**src/rtl/count_scheduler_if.sv**
```systemverilog
// ----------------------------------------------------------------------------
// count_scheduler_if
//   Bundles the requester-facing signals of count_scheduler.
//
//   req    [NREQ]        per-requester level request (held until done)
//   len    [NREQ*WIDTH]  run length of requester i at bits [i*WIDTH +: WIDTH]
//   gnt    [NREQ]        one-hot grant, all zero when idle
//   done   [NREQ]        one-cycle completion pulse to the granted requester
//   busy                 scheduler not idle
//   count  [WIDTH]       current counter value
//
//   modport master : requester side (drives req/len)
//   modport slave  : scheduler side (drives gnt/done/busy/count)
// ----------------------------------------------------------------------------
interface count_scheduler_if #(
    parameter int NREQ  = 4,
    parameter int WIDTH = 8
);
    logic [NREQ-1:0]       req;
    logic [NREQ*WIDTH-1:0] len;
    logic [NREQ-1:0]       gnt;
    logic [NREQ-1:0]       done;
    logic                  busy;
    logic [WIDTH-1:0]      count;

    modport master (
        output req,
        output len,
        input  gnt,
        input  done,
        input  busy,
        input  count
    );

    modport slave (
        input  req,
        input  len,
        output gnt,
        output done,
        output busy,
        output count
    );
endinterface

```
**src/rtl/count_scheduler.sv**
```systemverilog
// ----------------------------------------------------------------------------
// count_scheduler
//   Shares one up-counter among NREQ requesters. An idle scheduler picks one
//   pending request, latches that requester's length, counts 0..len-1 (one
//   value per cycle), then issues a one-cycle done pulse together with the
//   last grant cycle and returns to idle. Dropping the request mid-run
//   cancels it without a done pulse.
//
//   Parameters
//     NREQ  : number of requesters (2..8)
//     WIDTH : count/length width in bits
//
//   Ports
//     clk    in   rising-edge clock
//     reset  in   asynchronous active-low reset
//     bus    slave modport of count_scheduler_if (req/len in,
//                 gnt/done/busy/count out, all outputs registered)
//
//   Configuration macro
//     COUNT_SEQ_RR_EN : defined   -> round-robin arbitration, search starts
//                                    one past the last served requester
//                       undefined -> fixed priority, lowest index wins
// ----------------------------------------------------------------------------
module count_scheduler #(
    parameter int NREQ  = 4,
    parameter int WIDTH = 8
) (
    input  logic                clk,
    input  logic                reset,
    count_scheduler_if.slave    bus
);

    localparam int IDXW = (NREQ > 1) ? $clog2(NREQ) : 1;

    localparam logic [1:0] ST_IDLE = 2'd0;
    localparam logic [1:0] ST_RUN  = 2'd1;
    localparam logic [1:0] ST_DONE = 2'd2;

    logic [1:0]       state_q, state_d;
    logic [NREQ-1:0]  gnt_q,   gnt_d;
    logic [NREQ-1:0]  done_q,  done_d;
    logic             busy_q,  busy_d;
    logic [WIDTH-1:0] count_q, count_d;
    logic [WIDTH-1:0] len_q,   len_d;
    logic [IDXW-1:0]  win_q,   win_d;

    // Per-requester view of the packed length bus.
    logic [WIDTH-1:0] len_arr [NREQ];

    for (genvar gi = 0; gi < NREQ; gi++) begin : g_len
        assign len_arr[gi] = bus.len[gi*WIDTH +: WIDTH];
    end

    // ------------------------------------------------------------------
    // Arbiter: combinational winner, only consumed in IDLE.
    // ------------------------------------------------------------------
    logic            any_req;
    logic [IDXW-1:0] win;

`ifdef COUNT_SEQ_RR_EN
    logic [IDXW-1:0] ptr_q, ptr_d;

    // Walk offsets from farthest to nearest so the last hit (the nearest
    // pending requester after ptr) is the one that sticks.
    always_comb begin
        int cand;
        cand    = 0;
        win     = '0;
        any_req = |bus.req;
        for (int off = NREQ; off >= 1; off--) begin
            cand = int'(ptr_q) + off;
            if (cand >= NREQ) cand = cand - NREQ;
            if (bus.req[cand]) win = IDXW'(cand);
        end
    end
`else
    // Descending scan: the lowest asserted index is assigned last and wins.
    always_comb begin
        win     = '0;
        any_req = |bus.req;
        for (int i = NREQ - 1; i >= 0; i--) begin
            if (bus.req[i]) win = IDXW'(i);
        end
    end
`endif

    // ------------------------------------------------------------------
    // Next-state logic
    // ------------------------------------------------------------------
    always_comb begin
        state_d = state_q;
        gnt_d   = gnt_q;
        done_d  = '0;
        busy_d  = busy_q;
        count_d = count_q;
        len_d   = len_q;
        win_d   = win_q;
`ifdef COUNT_SEQ_RR_EN
        ptr_d   = ptr_q;
`endif
        case (state_q)
            ST_IDLE: begin
                if (any_req) begin
                    gnt_d   = NREQ'(1) << win;
                    len_d   = len_arr[win];
                    win_d   = win;
                    count_d = '0;
                    busy_d  = 1'b1;
                    if (len_arr[win] == '0) begin
                        // Zero length: grant and done share one cycle.
                        state_d = ST_DONE;
                        done_d  = NREQ'(1) << win;
                    end else begin
                        state_d = ST_RUN;
                    end
                end
            end

            ST_RUN: begin
                if (!bus.req[win_q]) begin
                    // Cancel: drop grant, keep count, no done pulse.
                    state_d = ST_IDLE;
                    gnt_d   = '0;
                    busy_d  = 1'b0;
`ifdef COUNT_SEQ_RR_EN
                    ptr_d   = win_q;
`endif
                end else if (count_q == len_q - WIDTH'(1)) begin
                    // Last count value is held through the DONE cycle.
                    state_d = ST_DONE;
                    done_d  = gnt_q;
                end else begin
                    count_d = count_q + WIDTH'(1);
                end
            end

            ST_DONE: begin
                state_d = ST_IDLE;
                gnt_d   = '0;
                busy_d  = 1'b0;
`ifdef COUNT_SEQ_RR_EN
                ptr_d   = win_q;
`endif
            end

            default: begin
                state_d = ST_IDLE;
                gnt_d   = '0;
                busy_d  = 1'b0;
            end
        endcase
    end

    // ------------------------------------------------------------------
    // State registers
    // ------------------------------------------------------------------
    always_ff @(posedge clk or negedge reset) begin
        if (!reset) begin
            state_q <= ST_IDLE;
            gnt_q   <= '0;
            done_q  <= '0;
            busy_q  <= 1'b0;
            count_q <= '0;
            len_q   <= '0;
            win_q   <= '0;
        end else begin
            state_q <= state_d;
            gnt_q   <= gnt_d;
            done_q  <= done_d;
            busy_q  <= busy_d;
            count_q <= count_d;
            len_q   <= len_d;
            win_q   <= win_d;
        end
    end

`ifdef COUNT_SEQ_RR_EN
    // Reset to the last index so requester 0 is searched first.
    always_ff @(posedge clk or negedge reset) begin
        if (!reset) begin
            ptr_q <= IDXW'(NREQ - 1);
        end else begin
            ptr_q <= ptr_d;
        end
    end
`endif

    assign bus.gnt   = gnt_q;
    assign bus.done  = done_q;
    assign bus.busy  = busy_q;
    assign bus.count = count_q;

endmodule
```
**src/flat_wrapper.sv**
```systemverilog
// flat-port wrapper written by rule: the top's interface ports become plain ports
module count_scheduler_flat 
#(
    parameter int NREQ  = 4,
    parameter int WIDTH = 8
)
  (clk, reset, bus_req, bus_len, bus_gnt, bus_done, bus_busy, bus_count);
  count_scheduler_if #(.NREQ(NREQ), .WIDTH(WIDTH)) bus_i ();
  input  logic clk;
  input  logic reset;
  input wire logic [$bits(bus_i.req)-1:0] bus_req;
  input wire logic [$bits(bus_i.len)-1:0] bus_len;
  output wire logic [$bits(bus_i.gnt)-1:0] bus_gnt;
  output wire logic [$bits(bus_i.done)-1:0] bus_done;
  output wire logic [$bits(bus_i.busy)-1:0] bus_busy;
  output wire logic [$bits(bus_i.count)-1:0] bus_count;
  assign bus_i.req = bus_req;
  assign bus_i.len = bus_len;
  assign bus_gnt = bus_i.gnt;
  assign bus_done = bus_i.done;
  assign bus_busy = bus_i.busy;
  assign bus_count = bus_i.count;
  count_scheduler #(.NREQ(NREQ), .WIDTH(WIDTH)) u_core (.clk(clk), .reset(reset), .bus(bus_i));
endmodule
```
**config.mk**
```make
export PLATFORM = ihp-sg13g2
export DESIGN_NAME = count_scheduler_flat
export DESIGN_NICKNAME = d
export VERILOG_FILES = /design/src/rtl/count_scheduler_if.sv /design/src/rtl/count_scheduler.sv /design/src/flat_wrapper.sv
export SDC_FILE = /design/constraint.sdc
export NUM_CORES = 1
export LEC_CHECK = 0
export BUFFER_PORTS_ARGS = -buffer_cell sg13g2_buf_4
export CORE_ASPECT_RATIO = 1.2
export CORE_MARGIN = 20
export CORE_UTILIZATION = 60
export CTS_CLUSTER_SIZE = 5
export DETAILED_ROUTE_END_ITERATION = 6
export PLACE_DENSITY_LB_ADDON = 0.15
export SETUP_SLACK_MARGIN = 0.05
export SLEW_MARGIN = 20
export SYNTH_ARGS = -nofsm -noshare
export SYNTH_HDL_FRONTEND = slang
export SYNTH_SLANG_ARGS = --single-unit
```
**constraint.sdc**
```tcl
create_clock -name clk -period 1.95 [get_ports clk]
set_input_delay 0.4875 -clock clk [delete_from_list [all_inputs] [get_ports clk]]
set_output_delay 0.4875 -clock clk [all_outputs]
set_load 0.03 [all_outputs]
```
==> results of run 1 <==
power by group through the flow:
stage / sequential, W / combinational [W] / clock, W
2_1_floorplan: 0.00122 / 0.000645 / 0
3_3_place_gp: 0.00120 / 0.000929 / 0
3_5_place_dp: 0.00121 / 0.000949 / 0
4_1_cts: 0.00120 / 0.000955 / 0.000321
5_1_grt: 0.00122 / 0.00105 / 0.000349
6_report: 0.00120 / 0.000953 / 0.000311
Yosys cell counts:
master / n / area [sq um]
a21o_1: 12 / 152
a21oi_1: 14 / 127
a21oi_2: 1 / 14.5
a221oi_1: 6 / 87.1
a22oi_1: 12 / 130
and2_1: 10 / 90.7
and3_1: 2 / 25.4
and4_1: 1 / 14.5
buf_1: 5 / 36.3
buf_2: 4 / 36.3
buf_4: 2 / 29.0
buf_8: 3 / 70.8
dfrbpq_1: 29 / 1420
inv_1: 9 / 49.0
mux2_1: 9 / 163
mux4_1: 1 / 38.1
nand2_1: 17 / 123
nand2_2: 1 / 10.9
nand2b_1: 6 / 54.4
nand3_1: 14 / 127
nand3b_1: 5 / 63.5
nand4_1: 12 / 131
nor2_1: 15 / 109
nor2_2: 1 / 10.9
nor2b_1: 17 / 154
nor2b_2: 1 / 12.7
nor3_1: 6 / 54.4
nor3_2: 1 / 16.3
nor4_2: 2 / 43.5
o21ai_1: 31 / 281
or2_1: 5 / 45.4
or3_1: 2 / 25.4
or4_1: 1 / 14.5
xnor2_1: 4 / 58.1
xor2_1: 1 / 14.5
state kept, by name (all words and copies together) (netlist names):
register / cells
u_core.bus.busy: 1
u_core.bus.count: 8
u_core.bus.done: 4
u_core.bus.gnt: 4
u_core.len_q: 8
u_core.state_q: 2
u_core.win_q: 2
layer usage:
metal   GRT usage, %  vias to the layer above  routed length [microns]
Metal5             0                        -                       42
Metal4         0.237                        5                      469
Metal3          11.3                       76                     3100
Metal2          25.4                      975                     4790
Metal1             -                     1127                        -
cells by family after synthesis:
kind of cell,after synthesis
buf+inv,23
flops,29
xor+xnor,5
simple gates,119
mux,10
compound gates,76
worst paths after layout:
kind	endpoint	startpoint	slack [ps]
setup / recovery	u_core.state_q[1]	bus_req[0]	360
hold / removal	u_core.win_q[1]	u_core.win_q[1]	300
setup reg to reg	u_core.bus.done[0]	u_core.bus.count[0]	430
hold reg to reg	u_core.win_q[1]	u_core.win_q[1]	300
max in group asynchronous	u_core.len_q[0]	reset	1010
min in group asynchronous	u_core.bus.done[3]	reset	480
metrics by stage:
stage / hold WS (ps) / std cells / setup slack, ps / instance area (sq um) / utilization, %
after global routing: 319 / 340 / 253 / 4790 / 79.4
after CTS: 298 / 340 / 390 / 4790 / 79.4
final: 296 / 340 / 361 / 4790 / 79.4
after detailed placement: 288 / 328 / 164 / 4640 / 77.0
after floorplan: 269 / 262 / 480 / 3840 / -
after global placement: 283 / 328 / 197 / 4640 / 77.0
tightest hold or removal path: cells and delay by family (launching register included):
| kind | cells | cell delay (ps) |
|---|---|---|
| DFF | 1 | 180 |
| AOI/OAI and AO/OA | 2 | 90 |
placed cells by master (no fill, tap or decap), types with 6 or more instances in the layout:
cell type | synthesis | final
buf_4 | 2 | 63
o21ai_1 | 31 | 31
nand2b_1 | 6 | 6
buf_1 | 5 | 24
nor2b_1 | 17 | 17
nand3_1 | 14 | 14
a21o_1 | 12 | 12
nor2_1 | 15 | 15
and2_1 | 10 | 10
inv_1 | 9 | 12
dfrbpq_1 | 29 | 29
nand4_1 | 12 | 12
nor3_1 | 6 | 6
a22oi_1 | 12 | 12
a221oi_1 | 6 | 6
nand2_1 | 17 | 17
mux2_1 | 9 | 9
a21oi_1 | 14 | 14
layout make-up:
class | instances | share of cell area, %
clock buffers | 9 | 2.73
inverters | 9 | 1.02
clock inverters | 3 | 0.341
repair buffers | 80 | 20.4
flip-flops and latches | 29 | 29.7
multi-input cells | 210 | 45.8
==> impl_metrics.ini, run 1 <==
[timing]
finalMaxSlewViolations = 0
slew_headroom_pct = 88.8
worst_pin_slew_ps = 282
period_share_pct = 81.5
rsz0062_at_grt = no
drv_fanout = 0
tns_ps = 0
setup_violations = 0
fin_skew_ps = 4.22
max_freq_ghz = 0.629
hold_viol = 0
final.min_clock_period_ps = 1590

[floorplanning]
die-area_sq_um = 14400
core_area_sq_um = 6030
core.rowCount = 22
start_util_pct = 63.6
die_y_microns = 128
die_w_microns = 113
pin_count = 55
taps = 0

[worst_hold_path]
whs_path_depth = 2
hold_path.class = flip-flop to flip-flop

[placed_design]
place_hpwl_mm = 6.97
place.gp.congestion = 0.547
io_buffers = 54

[power_and_ir_drop]
switching_share_pct = 32.3
max-vdd-ir-drop_mv = 5.62
intPower_w = 0.00167
p_clk_share_pct = 12.6
switchingPower_w = 0.000794
p_leak_nw = 108
seqPwrFrac_pct = 48.6
pwr-share-comb_pct = 38.7
power_w = 0.00246
power_density_nw_per_um2 = 514

[clocking]
numCtsBuffers = 9
postCtsResizedCells = 0
insertion_delay_ps = 210
clock_path_buffers = 2
clk_pin_slew_ps = 40
cts-root-buf = buf_4
cts_tree = done
cts_sinks = 29
hold_buffers = 0
htree_levels = 3
cts_setup_buffers = 0

[cells_and_area]
drive_above_1_share_pct = 21.2
antenna_cells = 0
seq_area_sq_um = 1420
multi_input_area_sq_um = 2190
fillers = 272
nets = 377
syn2layout_area_growth_pct = 24.8

[critical_path]
cp.required_ps = 2020
cp_top_family = simple AND/OR/NAND/NOR gates
cp.buffers_inverters = 3
worstSetupPathType = primary input to flip-flop
worstPathArrival_ps = 1660
worst-path-stages = 9
path_cells = buf_4 > buf_1 > buf_1 > and2_1 > a221oi_1 > nand2_1 > nor2_1 > nand4_1 > o21ai_1
end_kind = flip-flop
r2r.worst_path.cells = 7
max_stage_delay_ps = 270
critPathSlowestCell = nand4_1
crit_top_cell = buf_1
cp-start-kind = primary input
path_max_fanout = 8

[synthesis]
netlist_instances = 262
synthSimpleGateAreaFrac_pct = 29.4
ys_warn_count = 1
synth_comb_area_leader = simple AND/OR/NAND/NOR gates
synth_compound_area_share_pct = 20.7
synth.distinct_cells = 35
synth_nets = 300
ys_ff_latch = 29
synth_xor_area_share_pct = 1.89
synth.mux.area_fraction_pct = 5.25
ys_seq_area_share_pct = 37.0
syn_area_sq_um = 3840
syn_avg_cell_area_sq_um = 14.6

[global_routing]
grt_overflow = 0
grt_usage_pct = 8.76
grt_max_degree = 9
antenna_found_initial = 0
grt_pass1_wl_mm = 13.7
grt_pass1_vias = 2136

[route]
wl_per_cell_microns = 24.7
vias = 2183
via_per_inst = 6.42
totalWireLength_mm = 8.40
drc = 0
drtIter0Drc = 110
drtPass1Iterations = 4
postRouteAntennaNets = 0

[outcome]
outcome = finished clean

[job]
maxCapViolCount = 0
No activity file was read; power rests on OpenSTA's default activity.
==> run 2: changes to the inputs <==
--- a/config.mk
+++ b/config.mk
@@ -5,10 +5,11 @@
 export SDC_FILE = /design/constraint.sdc
 export NUM_CORES = 1
 export LEC_CHECK = 0
+export ABC_AREA = 1
 export BUFFER_PORTS_ARGS = -buffer_cell sg13g2_buf_4
 export CORE_ASPECT_RATIO = 1.2
 export CORE_MARGIN = 20
-export CORE_UTILIZATION = 60
+export CORE_UTILIZATION = 54
 export CTS_CLUSTER_SIZE = 5
 export DETAILED_ROUTE_END_ITERATION = 6
 export PLACE_DENSITY_LB_ADDON = 0.15
==> constraint.sdc (replaced) <==
create_clock -name clk -period 1.55 [get_ports clk]
set_input_delay 0.3875 -clock clk [delete_from_list [all_inputs] [get_ports clk]]
set_output_delay 0.3875 -clock clk [all_outputs]
set_load 0.03 [all_outputs]
==> run 2 against run 1 <==
  * Total power rose by 15%
  * Utilization down 5.9 points
  * Largest cell class unchanged
  * Clock-buffer cell count unchanged
  * Routed wire length down 20%
  * Critical endpoint is now u_core.bus.count[7]
  * Final cell count increased by 1.2%
==> impl_metrics.ini, run 2 <==
[clocking]
clock_path_buffers = 2
hold_buffers = 0
cts_sinks = 29
numCtsBuffers = 9
cts_tree = done
cts-root-buf = buf_4
clk_pin_slew_ps = 40
insertion_delay_ps = 220
htree_levels = 3

[route]
totalWireLength_mm = 6.74
drc = 0
wl_per_cell_microns = 19.6
drtPass1Iterations = 4
postRouteAntennaNets = 0
via_per_inst = 5.27
drtIter0Drc = 55
vias = 1813

[cells_and_area]
nets = 381
mostFrequentLayoutCell = nand2_1
drive_above_1_share_pct = 28.5
final_cell_mix = nand2_1, buf_4, inv_1, dfrbpq_1, nor2_1
syn2layout_area_growth_pct = 29.4
final_util_pct = 73.5
antenna_cells = 0
instances_no_fill = 344

[timing]
max_freq_ghz = 0.715
setup_violations = 0
final.min_clock_period_ps = 1400
worst_pin_slew_ps = 226
period_share_pct = 90.3
finalMaxSlewViolations = 0
hold_viol = 0
drv_fanout = 0
fin_skew_ps = 4.89
tns_ps = 0
slew_headroom_pct = 91.0
rsz0062_at_grt = no

[floorplanning]
core_area_sq_um = 6030
die_w_microns = 113
pin_count = 55
taps = 0
die-area_sq_um = 14300
start_util_pct = 56.8
core.rowCount = 22
die_y_microns = 127

[global_routing]
grt_usage_pct = 7.03
grt_max_degree = 9
antenna_found_initial = 0
grt_pass1_wl_mm = 11.1
grt_pass1_vias = 1894
grt_overflow = 0

[synthesis]
synthTopCellsByCount = nand2_1, dfrbpq_1, nor2_1
ys.flop_type = dfrbpq_1
synth_area_leaders = dfrbpq_1, nand2_1, nor2_1, nor2_2, nand3_1
post-synth-top-count-cell = nand2_1
synth.distinct_cells = 26
synth_top_cell_by_area = dfrbpq_1
synth_top_area_share_pct = 41.5
ys_ff_latch = 29
netlist_instances = 264
ys_seq_area_share_pct = 41.5
ys_warn_count = 1
synth_nets = 302
syn_avg_cell_area_sq_um = 13.0
syn_area_sq_um = 3430

[placed_design]
io_buffers = 54
place_hpwl_mm = 5.54
place.gp.congestion = 0.560
dp_cells = 330

[critical_path]
cp.required_ps = 1650
crit_top_cell = nor2_2
path_max_fanout = 8
rr_endpoint = u_core.bus.count[7]
max_stage_delay_ps = 200
worstSetupPathType = flip-flop to flip-flop
worstPathArrival_ps = 1500
r2r.worst_path.cells = 12
cp-start-kind = flip-flop
critPathSlowestCell = dfrbpq_2
path_cells = nor2_2 > nand3_1 > nor2_2 > nand3b_1 > buf_1 > a21oi_1 > nor2_2 > nand2_2 > nand2_2 > buf_4 > nand3_1 > nand2_1
reg2reg_slack_ps = 150
end_kind = flip-flop
timing.rr.start = u_core.len_q[1]

[job]
maxCapViolCount = 0

[power_and_ir_drop]
power_w = 0.00282
power_density_nw_per_um2 = 637
p_leak_nw = 123
max-vdd-ir-drop_mv = 8.53

[worst_hold_path]
whs_path_depth = 2
hold_path.class = flip-flop to flip-flop
hold_path.startpoint = u_core.bus.gnt[2]
hold_end = u_core.bus.gnt[2]

[outcome]
outcome = finished clean
[run 2: kinds of logic after synthesis]
group,Yosys count,share of synthesized area [%]
compound gates,32,8.84
xor+xnor,5,2.12
buf+inv,31,6.52
flops,29,41.5
simple gates,167,41.1
[run 2: area by class of cell]
class	count	area [sq um]
Inverter	28	161
Clock buffer	9	131
Clock inverter	3	16.3
Fill cell	320	1590
Timing Repair Buffer	71	920
Sequential cell	29	1420
Multi-Input combinational cell	204	1780
[run 2: worst max path at each step]
stage	from	end	slack, ps	cells past startpoint
CTS	u_core.len_q[1]	u_core.bus.count[7]	160	12
finish	u_core.len_q[1]	u_core.bus.count[7]	150	12
global placement	bus_req[1]	u_core.len_q[0]	60	11
global route	u_core.len_q[1]	u_core.bus.count[7]	30	12
detailed placement	bus_req[3]	u_core.bus.done[1]	40	13
floorplan	bus_req[1]	u_core.state_q[1]	220	10
[run 2: worst max-delay path, delay by kind of cell, from the launching register on]
| family | cells | cell delay [ps] |
|---|---|---|
| compound gates | 1 | 90 |
| buf+inv | 2 | 210 |
| flops | 1 | 200 |
| simple gates | 9 | 800 |
[run 2: what timing repair did]
action	CTS	global route
resized for setup	0	2
setup endpoints to repair	0	12
setup buffers	0	2
[run 2: power by group]
group	switching (W)	internal [W]
Clock	0.000172	0.000217
Sequential	0.000117	0.00132
Combinational	0.000580	0.000416
[run 2: per-layer routing]
metal   vias up  global-route usage (%)  wire, microns  share of wire, %
Metal4        0                       0            103               1.5
Metal1     1023                       -              -                 -
Metal2      770                    17.6           3680                55
Metal5        -                       0              0                 0
Metal3       20                    11.3           2960                44
[run 2: metrics by stage]
stage	area, sq um	hold slack, ps	worst slack (ps)
2_1_floorplan	3430	279	218
6_report	4430	312	151
4_1_cts	4410	312	161
5_1_grt	4430	324	27.5
3_3_place_gp	4260	300	64.8
3_5_place_dp	4260	301	39.8
==> run 3: changes to the inputs <==
--- a/config.mk
+++ b/config.mk
@@ -13,7 +13,9 @@
 export CTS_CLUSTER_SIZE = 5
 export DETAILED_ROUTE_END_ITERATION = 6
 export PLACE_DENSITY_LB_ADDON = 0.15
+export REMOVE_ABC_BUFFERS = 1
 export SETUP_SLACK_MARGIN = 0.05
+export SKIP_LAST_GASP = 1
 export SLEW_MARGIN = 20
 export SYNTH_ARGS = -nofsm -noshare
 export SYNTH_HDL_FRONTEND = slang
==> run 3 against run 2 <==
  * Critical path depth did not move
  * Utilization is 0.15 points lower
  * Hold slack worse by 7.1 ps
  * Routed wire length down 0.86%
  * Register-to-register slack better by 30 ps
  * Final cell count shrank 0.87%
  * Critical path type unchanged
  * Critical endpoint is now u_core.bus.count[0]
  * Highest routed layer unchanged
==> impl_metrics.ini, run 3 (synthesized netlist as in run 2, its figures left out) <==
[timing]
worst_pin_slew_ps = 224
drv_fanout = 0
max_freq_ghz = 0.731
fin_skew_ps = 6.39
period_share_pct = 88.3
rsz0062_at_grt = no
hold_viol = 0
final.min_clock_period_ps = 1370
tns_ps = 0
setup_violations = 0
slew_headroom_pct = 91.1
finalMaxSlewViolations = 0

[worst_hold_path]
hold_path.class = flip-flop to flip-flop

[global_routing]
grt_max_degree = 9
grt_usage_pct = 6.96
grtUsagemetal2_pct = 18.2
top_usage_layer = Metal2
grt_pass1_wl_mm = 10.8
grtUsagemetal3_pct = 10.6
grt_overflow = 0
metal4_usage_pct = 0
antenna_found_initial = 0
grt_pass1_vias = 1810

[clocking]
htree_levels = 3
clk_pin_slew_ps = 40
insertion_delay_ps = 220
numCtsBuffers = 9
cts-root-buf = buf_4
hold_buffers = 0
cts_tree = done
clock_path_buffers = 2
cts_sinks = 29

[critical_path]
end_kind = flip-flop
cp-start-kind = flip-flop
worstSetupPathType = flip-flop to flip-flop
cp.required_ps = 1650
worstPathArrival_ps = 1470
path_max_fanout = 8
reg2reg_slack_ps = 180

[cells_and_area]
syn2layout_area_growth_pct = 29.1
final_cell_mix = nand2_1, buf_4, inv_1, dfrbpq_1, nor2_1
nets = 378
mostFrequentLayoutCell = nand2_1
multi_input_area_sq_um = 1790
instances_no_fill = 341
drive_above_1_share_pct = 29.6
fillers = 311
antenna_cells = 0
seq_area_sq_um = 1420

[route]
via_per_inst = 5.27
postRouteAntennaNets = 0
drc = 0
vias = 1796
totalWireLength_mm = 6.68
wl_per_cell_microns = 19.6
drtPass1Iterations = 4
drtIter0Drc = 50

[placed_design]
dp_cells = 326
place.gp.congestion = 0.556
place_hpwl_mm = 5.52
io_buffers = 54

[job]
maxCapViolCount = 0

[floorplanning]
core_area_sq_um = 6030
pin_count = 55
die_w_microns = 113
core.rowCount = 22
start_util_pct = 56.8
die-area_sq_um = 14300
taps = 0
die_y_microns = 127

[power_and_ir_drop]
power_density_nw_per_um2 = 635
p_leak_nw = 126
max-vdd-ir-drop_mv = 8.13

[outcome]
outcome = finished clean
-- run 3: changes by cell type in the layout (fill, tap and decap cells not counted), sizes merged --
cell / delta
buf: -3
-- run 3: cell type report --
type,instances,share of cell area [%]
multi-input combinational,204,40.4
sequential,29,32.2
timing repair buffer,68,20.5
inverter,28,3.65
clock buffer,9,2.95
clock inverter,3,0.369
-- run 3: through the flow --
stage	setup slack [ps]	instance area [sq um]	hold WS (ps)	total power, W	utilization (%)
2_1_floorplan	113	3360	279	0.00206	-
3_3_place_gp	30.0	4240	301	0.00239	70.4
3_5_place_dp	49.2	4240	295	0.00240	70.4
4_1_cts	158	4390	308	0.00280	72.8
5_1_grt	58.2	4420	324	0.00299	73.4
6_report	181	4420	304	0.00281	73.4
-- run 3: power breakdown --
part           internal, W  switching, W
combinational     0.000405      0.000579
sequential         0.00132      0.000114
clock             0.000217      0.000174
-- run 3: final timing paths --
kind,startpoint,endpoint,cells after the start
min in group asynchronous,reset,u_core.bus.busy,1
max reg2reg,u_core.len_q[1],u_core.bus.count[0],12
max,u_core.len_q[1],u_core.bus.count[0],12
min reg2reg,u_core.bus.gnt[2],u_core.bus.gnt[2],2
min,u_core.bus.gnt[2],u_core.bus.gnt[2],2
max in group asynchronous,reset,u_core.bus.count[6],2
-- run 3: worst max-delay path, stage by stage, from the launching register on --
cell,delay [ps]
dfrbpq_2,200
nor2_2,90
nand3_1,180
nor2_2,100
nand3b_1,110
nand2_1,60
nor2_1,40
nor2_2,70
nand2_2,80
nand2_2,70
buf_4,130
nand3_1,80
nand2_1,50
-- run 3: per-layer routing --
layer / routed length [microns] / share of wire (%)
Metal4: 79 / 1.2
Metal3: 2980 / 45
Metal5: 0 / 0
Metal2: 3620 / 54
-- run 3: timing repair --
item                                    in CTS  in global routing
endpoints found under the setup margin       0                 10
gates resized for setup                      0                  3
setup buffers                                0                  3
